## src/rtl/controller_if.sv

```systemverilog
// Instruction/control bundle between the decode stage and the datapath controller.
// The controller takes the slave view: it samples opcode/cond and drives every control strobe.
interface controller_if;
  logic [6:0] opcode;
  logic [3:0] cond;
  logic       waiting;
  logic [1:0] wb_sel;
  logic       sel_A, sel_B, sel_shift;
  logic       w_en, en_A, en_B, en_C, en_S;
  logic [2:0] ALU_op;
  logic       load_ir, load_pc, clear_pc;
  logic       load_addr, sel_addr, ram_w_en;

  modport master (
    output opcode, cond,
    input  waiting, wb_sel, sel_A, sel_B, sel_shift, w_en, en_A, en_B, en_C, en_S,
           ALU_op, load_ir, load_pc, clear_pc, load_addr, sel_addr, ram_w_en
  );

  modport slave (
    input  opcode, cond,
    output waiting, wb_sel, sel_A, sel_B, sel_shift, w_en, en_A, en_B, en_C, en_S,
           ALU_op, load_ir, load_pc, clear_pc, load_addr, sel_addr, ram_w_en
  );
endinterface

```

## src/rtl/controller.sv

```systemverilog
// Multi-cycle Moore control FSM: START -> FETCH -> EXECUTE -> [MEM] -> [WRITEBACK].
// All strobes decode from the state and the opcode/cond captured when FETCH exits.
module controller (
  input  logic        clk,
  input  logic        rst_n,
  controller_if.slave bus
);

  typedef enum logic [2:0] {START, FETCH, EXECUTE, MEM, WRITEBACK} state_t;

  typedef struct packed {
    logic       sel_a;
    logic       sel_b;
    logic       sel_shift;
    logic [2:0] alu_op;
    logic       is_ldr;
    logic       is_str;
    logic       is_cmp;
    logic       is_nop;
  } dec_t;

  state_t     state, state_nx;
  logic [6:0] op_q;
  logic [3:0] cond_q;
  dec_t       dec;
  logic       never;
  logic       exec_done;

  // rst_n is active-high despite its name
  always_ff @(posedge clk or posedge rst_n) begin
    if (rst_n) begin
      state  <= START;
      op_q   <= '0;
      cond_q <= '0;
    end else begin
      state <= state_nx;
      if (state == FETCH) begin
        op_q   <= bus.opcode;
        cond_q <= bus.cond;
      end
    end
  end

  always_comb begin
    dec = '0;
    unique case (op_q)
      7'b0001000: begin dec.sel_a = 1'b1; end
      7'b0001001: begin dec.sel_a = 1'b1; dec.sel_shift = 1'b1; end
      7'b0011000: begin dec.sel_a = 1'b1; dec.sel_b = 1'b1; end
      7'b1000000: ;
      7'b1000001: begin dec.sel_shift = 1'b1; end
      7'b1010000: begin dec.sel_b = 1'b1; end
      7'b0100000: begin dec.alu_op = 3'b001; end
      7'b0100001: begin dec.sel_shift = 1'b1; dec.alu_op = 3'b001; end
      7'b0110000: begin dec.sel_b = 1'b1; dec.alu_op = 3'b001; end
      7'b1100000: begin dec.alu_op = 3'b001; dec.is_cmp = 1'b1; end
      7'b1110000: begin dec.sel_b = 1'b1; dec.is_ldr = 1'b1; end
      7'b1111000: begin dec.sel_b = 1'b1; dec.is_str = 1'b1; end
      default:    begin dec.is_nop = 1'b1; end
    endcase
  end

  // Suppressed, compare and no-op instructions retire straight out of EXECUTE.
  assign never     = (cond_q == 4'b1111);
  assign exec_done = never | dec.is_cmp | dec.is_nop;

  always_comb begin
    state_nx = state;
    case (state)
      START:     state_nx = FETCH;
      FETCH:     state_nx = EXECUTE;
      EXECUTE: begin
        if (exec_done)                     state_nx = FETCH;
        else if (dec.is_ldr | dec.is_str) state_nx = MEM;
        else                               state_nx = WRITEBACK;
      end
      MEM:       state_nx = dec.is_str ? FETCH : WRITEBACK;
      WRITEBACK: state_nx = FETCH;
      default:   state_nx = START;
    endcase
  end

  always_comb begin
    bus.waiting   = 1'b0;
    bus.wb_sel    = 2'b00;
    bus.sel_A     = 1'b0;
    bus.sel_B     = 1'b0;
    bus.sel_shift = 1'b0;
    bus.w_en      = 1'b0;
    bus.en_A      = 1'b0;
    bus.en_B      = 1'b0;
    bus.en_C      = 1'b0;
    bus.en_S      = 1'b0;
    bus.ALU_op    = 3'b000;
    bus.load_ir   = 1'b0;
    bus.load_pc   = 1'b0;
    bus.clear_pc  = 1'b0;
    bus.load_addr = 1'b0;
    bus.sel_addr  = 1'b0;
    bus.ram_w_en  = 1'b0;
    case (state)
      START: begin
        bus.clear_pc = 1'b1;
        bus.waiting  = 1'b1;
      end
      FETCH: begin
        bus.load_ir = 1'b1;
        bus.waiting = 1'b1;
      end
      EXECUTE: begin
        bus.en_A      = 1'b1;
        bus.en_B      = 1'b1;
        bus.en_C      = 1'b1;
        bus.sel_A     = dec.sel_a;
        bus.sel_B     = dec.sel_b;
        bus.sel_shift = dec.sel_shift;
        bus.ALU_op    = dec.alu_op;
        bus.en_S      = dec.is_cmp & ~never;
        bus.load_pc   = exec_done;
      end
      MEM: begin
        bus.load_addr = 1'b1;
        bus.sel_addr  = 1'b1;
        bus.ram_w_en  = dec.is_str;
        bus.load_pc   = dec.is_str;
      end
      WRITEBACK: begin
        bus.w_en     = 1'b1;
        bus.load_pc  = 1'b1;
        bus.wb_sel   = dec.is_ldr ? 2'b01 : 2'b00;
        bus.sel_addr = dec.is_ldr;
      end
      default: ;
    endcase
  end

endmodule

```

## src/flat_wrapper.sv

```systemverilog
// flat-port wrapper written by rule: the top's interface ports become plain ports
module controller_flat 
  (clk, rst_n, bus_opcode, bus_cond, bus_waiting, bus_wb_sel, bus_sel_A, bus_sel_B, bus_sel_shift, bus_w_en, bus_en_A, bus_en_B, bus_en_C, bus_en_S, bus_ALU_op, bus_load_ir, bus_load_pc, bus_clear_pc, bus_load_addr, bus_sel_addr, bus_ram_w_en);
  controller_if bus_i ();
  input  logic clk;
  input  logic rst_n;
  input wire logic [$bits(bus_i.opcode)-1:0] bus_opcode;
  input wire logic [$bits(bus_i.cond)-1:0] bus_cond;
  output wire logic [$bits(bus_i.waiting)-1:0] bus_waiting;
  output wire logic [$bits(bus_i.wb_sel)-1:0] bus_wb_sel;
  output wire logic [$bits(bus_i.sel_A)-1:0] bus_sel_A;
  output wire logic [$bits(bus_i.sel_B)-1:0] bus_sel_B;
  output wire logic [$bits(bus_i.sel_shift)-1:0] bus_sel_shift;
  output wire logic [$bits(bus_i.w_en)-1:0] bus_w_en;
  output wire logic [$bits(bus_i.en_A)-1:0] bus_en_A;
  output wire logic [$bits(bus_i.en_B)-1:0] bus_en_B;
  output wire logic [$bits(bus_i.en_C)-1:0] bus_en_C;
  output wire logic [$bits(bus_i.en_S)-1:0] bus_en_S;
  output wire logic [$bits(bus_i.ALU_op)-1:0] bus_ALU_op;
  output wire logic [$bits(bus_i.load_ir)-1:0] bus_load_ir;
  output wire logic [$bits(bus_i.load_pc)-1:0] bus_load_pc;
  output wire logic [$bits(bus_i.clear_pc)-1:0] bus_clear_pc;
  output wire logic [$bits(bus_i.load_addr)-1:0] bus_load_addr;
  output wire logic [$bits(bus_i.sel_addr)-1:0] bus_sel_addr;
  output wire logic [$bits(bus_i.ram_w_en)-1:0] bus_ram_w_en;
  assign bus_i.opcode = bus_opcode;
  assign bus_i.cond = bus_cond;
  assign bus_waiting = bus_i.waiting;
  assign bus_wb_sel = bus_i.wb_sel;
  assign bus_sel_A = bus_i.sel_A;
  assign bus_sel_B = bus_i.sel_B;
  assign bus_sel_shift = bus_i.sel_shift;
  assign bus_w_en = bus_i.w_en;
  assign bus_en_A = bus_i.en_A;
  assign bus_en_B = bus_i.en_B;
  assign bus_en_C = bus_i.en_C;
  assign bus_en_S = bus_i.en_S;
  assign bus_ALU_op = bus_i.ALU_op;
  assign bus_load_ir = bus_i.load_ir;
  assign bus_load_pc = bus_i.load_pc;
  assign bus_clear_pc = bus_i.clear_pc;
  assign bus_load_addr = bus_i.load_addr;
  assign bus_sel_addr = bus_i.sel_addr;
  assign bus_ram_w_en = bus_i.ram_w_en;
  controller u_core (.clk(clk), .rst_n(rst_n), .bus(bus_i));
endmodule
```

## config.mk

```make
export PLATFORM = ihp-sg13g2
export DESIGN_NAME = controller_flat
export DESIGN_NICKNAME = d
export VERILOG_FILES = /design/src/rtl/controller_if.sv /design/src/rtl/controller.sv /design/src/flat_wrapper.sv
export SDC_FILE = /design/constraint.sdc
export NUM_CORES = 1
export LEC_CHECK = 0
export ABC_AREA = 1
export BUFFER_PORTS_ARGS = -buffer_cell sg13g2_buf_2
export CORE_AREA = 30 30 93 96
export DETAILED_ROUTE_END_ITERATION = 7
export DIE_AREA = 0 0 123 126
export GPL_ROUTABILITY_DRIVEN = 0
export HOLD_SLACK_MARGIN = 0.05
export PLACE_DENSITY = 0.79
export SYNTH_ARGS = -nofsm -noshare
export SYNTH_HDL_FRONTEND = slang
export SYNTH_SLANG_ARGS = --single-unit
```

## constraint.sdc

```tcl
create_clock -name clk -period 1.3 [get_ports clk]
set_input_delay 0.13 -clock clk [delete_from_list [all_inputs] [get_ports clk]]
set_output_delay 0.13 -clock clk [all_outputs]
set_load 0.005 [all_outputs]
```

* Word-level counts from Yosys, hierarchy flattened
Index checks and enable logic that the tools add are counted.
** Operators by class
- Equal/unequal tests :: 17
- Multiplexer cells :: 28
- Bitwise logic cells :: 5
- Reduce and logical (&&, ||, !) cells :: 8
** Operators with widths (count)
- == test 7 bit (second input constant) :: 6
- == test 7 x 6 -> 1 bit (second input constant) :: 3
- 2-to-1 mux 1 bit :: 21
- == test 7 x 4 -> 1 bit (second input constant) :: 2
- one-hot mux 3 bit (4 select lines) :: 1
- OR reduction 12 bit :: 1
- 2-to-1 mux 3 bit :: 3
- == test 7 x 5 -> 1 bit (second input constant) :: 1
- == test 3 x 2 -> 1 bit (second input constant) :: 2
- OR reduction 3 bit :: 2
- OR reduction 5 bit :: 1
- == test 4 bit (second input constant) :: 1
- OR reduction 2 bit :: 2
- OR reduction 4 bit :: 1
- == test 3 x 1 -> 1 bit (second input constant) :: 1
- == test 3 bit (second input constant) :: 1
- zero test 3 bit :: 1
- OR 1 bit :: 3
- one-hot mux 1 bit (3 select lines) :: 1
- 2-to-1 mux 2 bit :: 1
- one-hot mux 1 bit (2 select lines) :: 1
- AND 1 bit :: 1
- inverter 1 bit :: 1
** Storage, ports and cells
- Register bits after elaboration :: 14
- Bits of input ports :: 13

* Depth between registers and ports, before layout
Gate-level depths: netlist of run 1.
- Word-level depth :: 6
- Gate-level depth with buffers :: 10

* Worst setup path after synthesis of run 1
OpenSTA, ideal clock, no wires.
- Path type :: register to output
- Start :: register u_core.op_q[6]
- End :: output port bus_load_pc
- Arrival :: 0.771 ns
- Setup slack :: 0.399 ns
- Stages on the path, launching flop included :: 9
- Path through :: dfrbpq_1 -> inv_4 -> nand3_1 -> nor3_1 -> nor2_2 -> nand3_1 -> nand2_2 -> nand2_2 -> nand3_1
** Between the ends
- Longest elaborated chain between the ends :: 5
- Elaborated cells on any way between the ends :: 19
** RTL lines
- start: declaration :: line controller.sv:23 : logic [6:0] op_q;
- start signal: assignment :: line controller.sv:38 : op_q <= bus.opcode;
- == test 7 x 4 -> 1 bit, or another cell as far along :: line controller.sv:46 : unique case (op_q)
- OR reduction 12 bit (no source line) / 2-to-1 mux 1 bit (equally long branches)
- 2-to-1 mux 1 bit / OR 1 bit (equally long branches) :: line controller.sv:46, controller.sv:65
- OR 1 bit :: line controller.sv:65 : assign exec_done = never | dec.is_cmp | dec.is_nop;
- one-hot mux 1 bit (3 select lines) (*) :: line controller.sv:101 : case (state)
- end: declaration :: line flat_wrapper.sv:21 : output wire logic [$bits(bus_i.load_pc)-1:0] bus_load_pc;
Every way passes the cells marked *; elsewhere a longest branch is shown, timed or not.

* Final worst setup path of run 1
- Start :: register u_core.op_q[2]
- End :: output port bus_load_pc
The elaborated chain is that of the path after synthesis.

==> results of run 1 <==
==> stage by stage <==
stage,std cells,hold slack (ns)
floorplan,125,0.244
detailed placement,153,0.308
finish,166,0.122
global placement,153,0.304
global route,166,0.123
CTS,156,0.120
==> power groups by stage <==
stage,logic (W),clock network (W),registers (W)
floorplan,0.000456,0,0.000974
global placement,0.000660,0,0.000989
detailed placement,0.000675,0,0.000999
CTS,0.000678,0.000127,0.000987
global route,0.000826,0.000141,0.00102
finish,0.000730,0.000124,0.000998
==> worst reg2reg max path: cells and delay by family, from the launching register on <==
| kind | cells | stage delay (ns) |
|---|---|---|
| and+or+nand+nor | 6 | 0.50 |
| DFF | 1 | 0.21 |
| AOI/OAI and AO/OA | 1 | 0.12 |
| buffers and inverters | 1 | 0.07 |
==> flip-flops by register name (all words and copies together), names as in the netlist <==
register,flops
u_core.state,3
u_core.cond_q,4
u_core.op_q,7
==> cells by family (layout without fill, tap and decap cells) <==
group | Yosys count | count (layout) | share of synthesized area, %
multiplexers | 4 | 4 | 4.45
AO/OA/AOI/OAI | 15 | 15 | 9.12
other | 1 | 3 | 0.445
AND/OR/NAND/NOR | 60 | 60 | 32.6
flip-flops | 14 | 14 | 42.0
buffers and inverters | 29 | 70 | 11.3
==> area by class of cell <==
cell class / instances / area (sq um) / area share [%]
multi-input combinational: 79 / 782 / 38.2
sequential: 14 / 697 / 34.1
timing repair buffer: 45 / 383 / 18.7
inverter: 22 / 134 / 6.57
clock buffer: 3 / 27.2 / 1.33
tie: 3 / 21.8 / 1.06
==> per-layer routing <==
| metal | vias to the layer above | part of all wire, % |
|---|---|---|
| Metal3 | 45 | 42 |
| Metal5 | - | 0 |
| Metal4 | 0 | 6.4 |
| Metal1 | 488 | - |
| Metal2 | 385 | 52 |
==> how the worst min path moves through the flow <==
| stage | start | end | slack, ns |
|---|---|---|---|
| after CTS | bus_opcode[1] | u_core.op_q[1]$_DFFE_PP0P_ | 0.12 |
| after global routing | bus_opcode[2] | u_core.op_q[2]$_DFFE_PP0P_ | 0.12 |
| after detailed placement | bus_opcode[1] | u_core.op_q[1]$_DFFE_PP0P_ | 0.31 |
| after global placement | bus_opcode[0] | u_core.op_q[0]$_DFFE_PP0P_ | 0.30 |
| final | bus_opcode[1] | u_core.op_q[1]$_DFFE_PP0P_ | 0.12 |
| after floorplan | bus_opcode[0] | u_core.op_q[0]$_DFFE_PP0P_ | 0.24 |
==> cells in the final DEF, fill, tap and decap left out <==
cell / count
buf_2: 34
a22oi_1: 1
inv_4: 2
dfrbpq_1: 8
nand4_1: 4
buf_1: 14
nor2_2: 6
o21ai_1: 2
a21oi_1: 10
nor2_1: 17
nor3_2: 3
dfrbpq_2: 6
tielo: 3
inv_2: 2
and2_1: 1
inv_1: 18
nand3_1: 8
nand2_2: 9
nor3_1: 7
nand2_1: 5
a21oi_2: 2
mux2_1: 4
==> timing repair <==
| item | 4_1_cts | 5_1_grt |
|---|---|---|
| setup buffers | 0 | 10 |
| setup endpoints to repair | 0 | 1 |
| gates resized for setup | 0 | 13 |
==> synth_stat cells <==
library cell  number
and2_1             1
nand3_1            8
a22oi_1            1
nand2_2            4
inv_4              2
inv_2              2
tielo              1
nand4_1            4
o21ai_1            2
dfrbpq_1          14
nor2_2             5
nor2_1            18
nor3_1             8
buf_1              7
inv_1             18
nand2_1           10
a21oi_1           10
a21oi_2            2
nor3_2             2
mux2_1             4
==> reports/metrics.yaml, run 1 <==
run_status:
  status: "finished clean"
drt:
  wl_per_cell_microns: 22.5
  dr.pass1.iters: 4
  wl_metal2_microns: 1930
  dr.first_iter.drc_count: 70
  routed_wl_microns: 3740
  routed_via_density: 5.53
  postRouteAntennaNets: 0
  vias: 918
  wl_metal4_microns: 238
  drc: 0
  metal3_length_microns: 1560
timing:
  fin_worst_skew_ns: 0.00488
  worstMarginPinSlew_ns: 0.231
  setup_tns_ns: 0
  finalCriticalPeriod_ns: 1.24
  relSlewSlack_pct: 90.8
  hold_viol: 0
  fin_ws_ns: 0.0593
  period_share_pct: 95.4
  final_max_slew_viol_count: 0
  rsz0062_at_grt: "yes"
  clock.fmax_mhz: 806
  drv_fanout: 0
  setup_viol_count_final: 0
floorplanning:
  io_pins: 33
  rows: 17
  coreArea_sq_mm: 0.00401
  die_y_microns: 126
  die_w_microns: 123
  taps: 0
  die_area_sq_mm: 0.0155
  start_util_pct: 40.7
power_and_ir_drop:
  p_per_area_mw_per_mm2: 906
  pwr-share-seq_pct: 53.9
  p_leak_nw: 132
  p_total_w: 0.00185
  clkPwrFrac_pct: 6.7
  intPower_w: 0.00125
  combPwrFrac_pct: 39.4
  netSwitchingFraction_pct: 32.7
  p_sw_w: 0.000605
  ir_drop_v: 0.00816
synthesis:
  netlist_instances: 123
  yosysTopAreaCellShare_pct: 42.0
  yosysTopAreaCell: "dfrbpq_1"
  ys_warn_count: 1
  syn_area_per_cell_sq_um: 13.3
  ys_seq_area_share_pct: 42.0
  synth_cell_type_count: 20
  synthTopCellsByArea: "dfrbpq_1, nor2_1, inv_1, a21oi_1, mux2_1"
  syn_area_sq_mm: 0.00163
  ys_ff_latch: 14
clock_network:
  cts_root_buf: "buf_2"
  clk_pin_slew_ns: 0.07
  clockBufferDepth: 2
  cts_buffers: 3
  cts.sinks: 14
  cts_tree: "done"
  cts_hold_buf: 0
  htreeDepth: 1
  clk_latency_ns: 0.17
layout:
  area_delta_synth_final_pct: 25.4
  diodes: 0
  finish.instance_area_sq_mm: 0.00204
  n_fill_cell: 248
  final_util_pct: 51.0
  layout-drive-gt1-share_pct: 38.6
  fin_nets: 181
grt:
  grt_max_degree: 9
  use_metal4_pct: 0
  use_metal3_pct: 4.89
  gr-max-usage-layer: "Metal2"
  grt_overflow_total: 0
  grt_pass1_wl_microns: 5310
  use_metal2_pct: 7.92
  antenna_found_initial: 0
  track_usage_pct: 3.11
  grt_pass1_vias: 840
critical_path:
  cp.arrival_ns: 1.11
  path_buf_inv: 2
  path_cells: "buf_1, nor2_2, nand2_2, a21oi_2, nor2_2, nand3_1, nand2_2, nand2_2, nand3_1, buf_2"
  cp.depth: 10
  critPathMostFrequentCell: "nand2_2"
  ff2ff_setup_slack_ns: 0.28
  cpPeakStageDelay_ns: 0.21
  required_ns: 1.17
  r2r_cells: 8
  r2r-end: "u_core.state[2]$_DFF_PP0_"
  cp_max_fo: 4
  reg2reg_from: "u_core.op_q[2]$_DFFE_PP0P_"
  end_kind: "primary output"
  critPathSlowestCell: "dfrbpq_2"
  crit_path_end: "bus_load_pc"
  worstSetupStartpointType: "flip-flop"
  startpoint: "u_core.op_q[2]$_DFFE_PP0P_"
  crit_family: "simple AND/OR/NAND/NOR gates"
  crit_type: "flip-flop to primary output"
place:
  placed_area_sq_mm: 0.00190
  pre_cts_ws_ns: 0.235
  dp_hpwl_microns: 3120
  portBuffers: 29
flow_run:
  cap_violations: 0
min_path:
  hp-class: "primary input to flip-flop"
  holdPathStages: 3
No activity file was read; power rests on OpenSTA's default activity.
==> run 2, diff against run 1 <==
Clock period 1.3 ns to 1.5 ns, I/O delays scaled along.
==> run 2 against run 1 <==
Flip-flop and latch count did not move. Setup slack improved by 0.15 ns. Power is 17% lower. Die area unchanged. Hold slack improved by 0.030 ns. Global-route usage hardly changed. Final area decreased by 6.0%. Register-to-register slack improved by 0.21 ns. Critical path depth down 2. Clock skew about the same. Largest cell class unchanged. Highest routed layer unchanged.
==> reports/metrics.yaml, run 2 (synthesis results as in run 1) <==
run_status:
  status: "finished clean"
layout:
  area_delta_synth_final_pct: 17.8
  reg_top3: "u_core.op_q x7, u_core.cond_q x4, u_core.state x3"
  final_util_pct: 47.9
  top_register: "u_core.op_q"
  largest_reg_flops: 7
  layout_commonest_cell: "buf_2"
  fin_nets: 170
  mostFrequentLayoutCells: "buf_2, nor2_1, inv_1"
  layout-drive-gt1-share_pct: 31.6
  final_cells: 155
  diodes: 0
critical_path:
  crit_type: "flip-flop to primary output"
  path_cells: "nand3_1, nor3_1, nor2_2, nand3_1, nand2_2, nand2_2, nand3_1, buf_2"
  cp.arrival_ns: 1.14
  cp_max_fo: 8
  critPathSlowestCell: "dfrbpq_1"
  critPathMostFrequentCell: "nand3_1"
  required_ns: 1.35
  cpPeakStageDelay_ns: 0.26
  end_kind: "primary output"
  r2r_cells: 6
  worstSetupStartpointType: "flip-flop"
timing:
  drv_fanout: 0
  setup_tns_ns: 0
  clock.fmax_mhz: 774
  relSlewSlack_pct: 90.0
  finalCriticalPeriod_ns: 1.29
  worstMarginPinSlew_ns: 0.251
  fin_ws_ns: 0.208
  setup_viol_count_final: 0
  hold-worst-slack_ns: 0.152
  period_share_pct: 86.1
  rsz0062_at_grt: "no"
  fin_worst_skew_ns: 0.00494
  hold_viol: 0
  final_max_slew_viol_count: 0
grt:
  grt_max_degree: 9
  track_usage_pct: 3.13
  grt_pass1_wl_microns: 5340
  antenna_found_initial: 0
  grt_overflow_total: 0
  grt_pass1_vias: 817
floorplanning:
  rows: 17
  die_area_sq_mm: 0.0155
  coreArea_sq_mm: 0.00401
  taps: 0
  die_w_microns: 123
  io_pins: 33
  start_util_pct: 40.7
  die_y_microns: 126
min_path:
  holdPathStages: 3
  hp-class: "primary input to flip-flop"
drt:
  drc: 0
  vias: 851
  postRouteAntennaNets: 0
  dr.first_iter.drc_count: 27
  dr.pass1.iters: 4
  routed_via_density: 5.49
  wl_per_cell_microns: 22.4
  routed_wl_microns: 3470
power_and_ir_drop:
  combPwrFrac_pct: 37.3
  p_per_area_mw_per_mm2: 797
  clkPwrFrac_pct: 6.8
  p_sw_w: 0.000496
  intPower_w: 0.00104
  netSwitchingFraction_pct: 32.4
  pwr-share-seq_pct: 55.8
  p_leak_nw: 139
  ir_drop_v: 0.0161
place:
  placedCellCount: 152
  pre_cts_ws_ns: 0.407
  portBuffers: 29
  dp_hpwl_microns: 3090
clock_network:
  cts_setup_buffers: 0
  clk_pin_slew_ns: 0.06
  clockBufferDepth: 2
  cts_resized: 0
  cts_root_buf: "buf_2"
  cts_hold_buf: 0
  clk_latency_ns: 0.17
  cts_tree: "done"
  cts_buffers: 3
  htreeDepth: 1
  cts.sinks: 14
flow_run:
  cap_violations: 0
-- run 2: power by group through the flow --
stage	sequential, W	clock (W)	combinational (W)
after global routing	0.000872	0.000120	0.000653
final	0.000856	0.000104	0.000572
after floorplan	0.000844	0	0.000395
after global placement	0.000857	0	0.000566
after detailed placement	0.000865	0	0.000582
after CTS	0.000856	0.000108	0.000584
-- run 2: final cells by class --
| type | count | area, sq um |
|---|---|---|
| inverter | 22 | 134 |
| timing repair buffer | 34 | 299 |
| multi-input combinational | 79 | 753 |
| fill | 246 | 2090 |
| clock buffer | 3 | 27.2 |
| sequential | 14 | 686 |
| tie | 3 | 21.8 |
-- run 2: final timing paths --
| path | from | to | slack (ns) |
|---|---|---|---|
| max | u_core.op_q[5]$_DFFE_PP0P_ | bus_load_pc | 0.21 |
| min | bus_opcode[0] | u_core.op_q[0]$_DFFE_PP0P_ | 0.15 |
| max reg2reg | u_core.op_q[5]$_DFFE_PP0P_ | u_core.state[1]$_DFF_PP0_ | 0.49 |
| min reg2reg | u_core.op_q[0]$_DFFE_PP0P_ | u_core.op_q[0]$_DFFE_PP0P_ | 0.33 |
| max in group asynchronous | rst_n | u_core.op_q[4]$_DFFE_PP0P_ | 1.00 |
| min in group asynchronous | rst_n | u_core.cond_q[3]$_DFFE_PP0P_ | 0.27 |
-- run 2: worst max-delay path: cells and delay by family, from the launching register on --
| kind | cells | cell delay [ns] |
|---|---|---|
| AND/OR/NAND/NOR | 7 | 0.63 |
| flip-flops | 1 | 0.26 |
| buffers and inverters | 1 | 0.09 |
-- run 2: metal layers --
metal	share of wire [%]	GRT usage [%]	wire (microns)
Metal2	55	8.16	1910
Metal3	43	4.80	1500
Metal5	0	0	0
Metal4	1.6	0	57
-- run 2: per-stage QoR --
| stage | total power (W) | cell area (sq um) |
|---|---|---|
| finish | 0.00153 | 1920 |
| global route | 0.00165 | 1920 |
| CTS | 0.00155 | 1920 |
| detailed placement | 0.00145 | 1890 |
| global placement | 0.00142 | 1890 |
| floorplan | 0.00124 | 1650 |
==> run 3, diff against run 2 <==
--- a/constraint.sdc
+++ b/constraint.sdc
@@ -3,2 +3,2 @@
 set_output_delay 0.15 -clock clk [all_outputs]
-set_load 0.005 [all_outputs]
+set_load 0.1 [all_outputs]
==> run 3 against run 2 <==
Die area is the same. Clock power grew 9.6%. Hold slack lost 0.0068 ns. Setup slack lost 0.093 ns. Critical endpoint unchanged. Power grew 33%. Clock-buffer cell count grew 1. Largest cell class unchanged. Critical path type unchanged. Largest power group is now combinational cells. Flip-flop and latch count is the same.
==> reports/metrics.yaml, run 3 (synthesis results as in run 1) <==
layout:
  area_delta_synth_final_pct: 21.9
  final_cells: 156
  final_util_pct: 49.6
  fin_nets: 170
  top_register: "u_core.op_q"
  reg_top3: "u_core.op_q x7, u_core.cond_q x4, u_core.state x3"
  layout-drive-gt1-share_pct: 38.5
  largest_reg_flops: 7
  mostFrequentLayoutCells: "buf_2, nor2_1, inv_1"
  diodes: 0
  layout_commonest_cell: "buf_2"
clock_network:
  cts_setup_buffers: 0
  clk_pin_slew_ns: 0.07
  cts_buffers: 3
  cts_hold_buf: 0
  cts_root_buf: "buf_2"
  htreeDepth: 1
  cts_tree: "done"
  clk_latency_ns: 0.17
  cts_resized: 0
  clockBufferDepth: 2
  cts.sinks: 14
power_and_ir_drop:
  combPwrFrac_pct: 51.7
  p_sw_w: 0.000951
  p_leak_nw: 136
  clkPwrFrac_pct: 5.6
  pwr-share-seq_pct: 42.7
  intPower_w: 0.00108
  netSwitchingFraction_pct: 46.8
  p_per_area_mw_per_mm2: 1020
  p_total_w: 0.00203
  ir_drop_v: 0.00719
grt:
  track_usage_pct: 3.15
  grt_pass1_vias: 851
  grt_pass1_wl_microns: 5500
  antenna_found_initial: 0
  grt_overflow_total: 0
  grt_max_degree: 9
floorplanning:
  die_y_microns: 126
  io_pins: 33
  taps: 0
  start_util_pct: 40.7
  rows: 17
  die_w_microns: 123
  die_area_sq_mm: 0.0155
  coreArea_sq_mm: 0.00401
critical_path:
  end_kind: "primary output"
  cp_max_fo: 8
  crit_type: "flip-flop to primary output"
  required_ns: 1.35
  worstSetupStartpointType: "flip-flop"
  cp.arrival_ns: 1.24
timing:
  period_share_pct: 92.3
  finalCriticalPeriod_ns: 1.39
  drv_fanout: 0
  final_max_slew_viol_count: 0
  relSlewSlack_pct: 89.6
  fin_worst_skew_ns: 0.00581
  fin_ws_ns: 0.115
  hold-worst-slack_ns: 0.145
  clock.fmax_mhz: 722
  setup_viol_count_final: 0
  worstMarginPinSlew_ns: 0.260
  hold_viol: 0
place:
  portBuffers: 29
  dp_hpwl_microns: 3070
  placedCellCount: 152
  pre_cts_ws_ns: 0.250
flow_run:
  cap_violations: 0
drt:
  dr.pass1.iters: 4
  routed_wl_microns: 3570
  vias: 844
  dr.first_iter.drc_count: 40
  wl_per_cell_microns: 22.9
  drc: 0
  postRouteAntennaNets: 0
  routed_via_density: 5.41
run_status:
  status: "finished clean"
min_path:
  hp-class: "primary input to flip-flop"
[run 3: changes by cell type in the layout (fill, tap and decap cells not counted), sizes merged]
| cell | before | now |
|---|---|---|
| buf | 37 | 38 |
[run 3: cell type report]
cell class	instances	area, sq um
Multi-Input combinational cell	79	784
Inverter	22	143
Timing Repair Buffer	34	314
Tie cell	3	21.8
Sequential cell	14	691
Clock buffer	4	34.5
Fill cell	245	2020
[run 3: critical path: stages (launching register included)]
cell and delay (ns):
dfrbpq_1 0.28, nand3_1 0.18, nor3_2 0.13, nor2_2 0.06, nand3_1 0.08, nand2_2 0.06
nand2_2 0.04, nand3_1 0.10, buf_8 0.14
[run 3: path summary, 6_finish.rpt]
check / start / end / slack (ns) / cells after the start
worst max register to register: u_core.op_q[5]$_DFFE_PP0P_ / u_core.state[1]$_DFF_PP0_ / 0.47 / 6
max in group asynchronous: rst_n / u_core.state[0]$_DFF_PP0_ / 1.01 / 3
worst min-delay path: bus_opcode[1] / u_core.op_q[1]$_DFFE_PP0P_ / 0.15 / 3
worst min register to register: u_core.cond_q[0]$_DFFE_PP0P_ / u_core.cond_q[0]$_DFFE_PP0P_ / 0.33 / 1
worst max-delay path: u_core.op_q[5]$_DFFE_PP0P_ / bus_load_pc / 0.11 / 8
min in group asynchronous: rst_n / u_core.cond_q[1]$_DFFE_PP0P_ / 0.28 / 2
[run 3: stage by stage]
stage,setup TNS (ns),instance area (sq um)
2_1_floorplan,-1.61,1680
3_3_place_gp,0,1930
3_5_place_dp,0,1930
4_1_cts,0,1970
5_1_grt,-0.0186,1990
6_report,0,1990
[run 3: metal layers]
metal	routed length [microns]	up-vias	GRT usage (%)	share of wire, %
Metal4	106	0	0	3.0
Metal2	1980	354	8.25	55
Metal1	-	466	-	-
Metal5	0	-	0	0
Metal3	1490	24	4.80	42
[run 3: power by group through the flow]
stage	Clock, W	Combinational [W]	Sequential, W
global route	0.000133	0.00113	0.000884
detailed placement	0	0.00103	0.000880
CTS	0.000118	0.00103	0.000869
finish	0.000114	0.00105	0.000868
floorplan	0	0.000846	0.000856
global placement	0	0.00101	0.000872
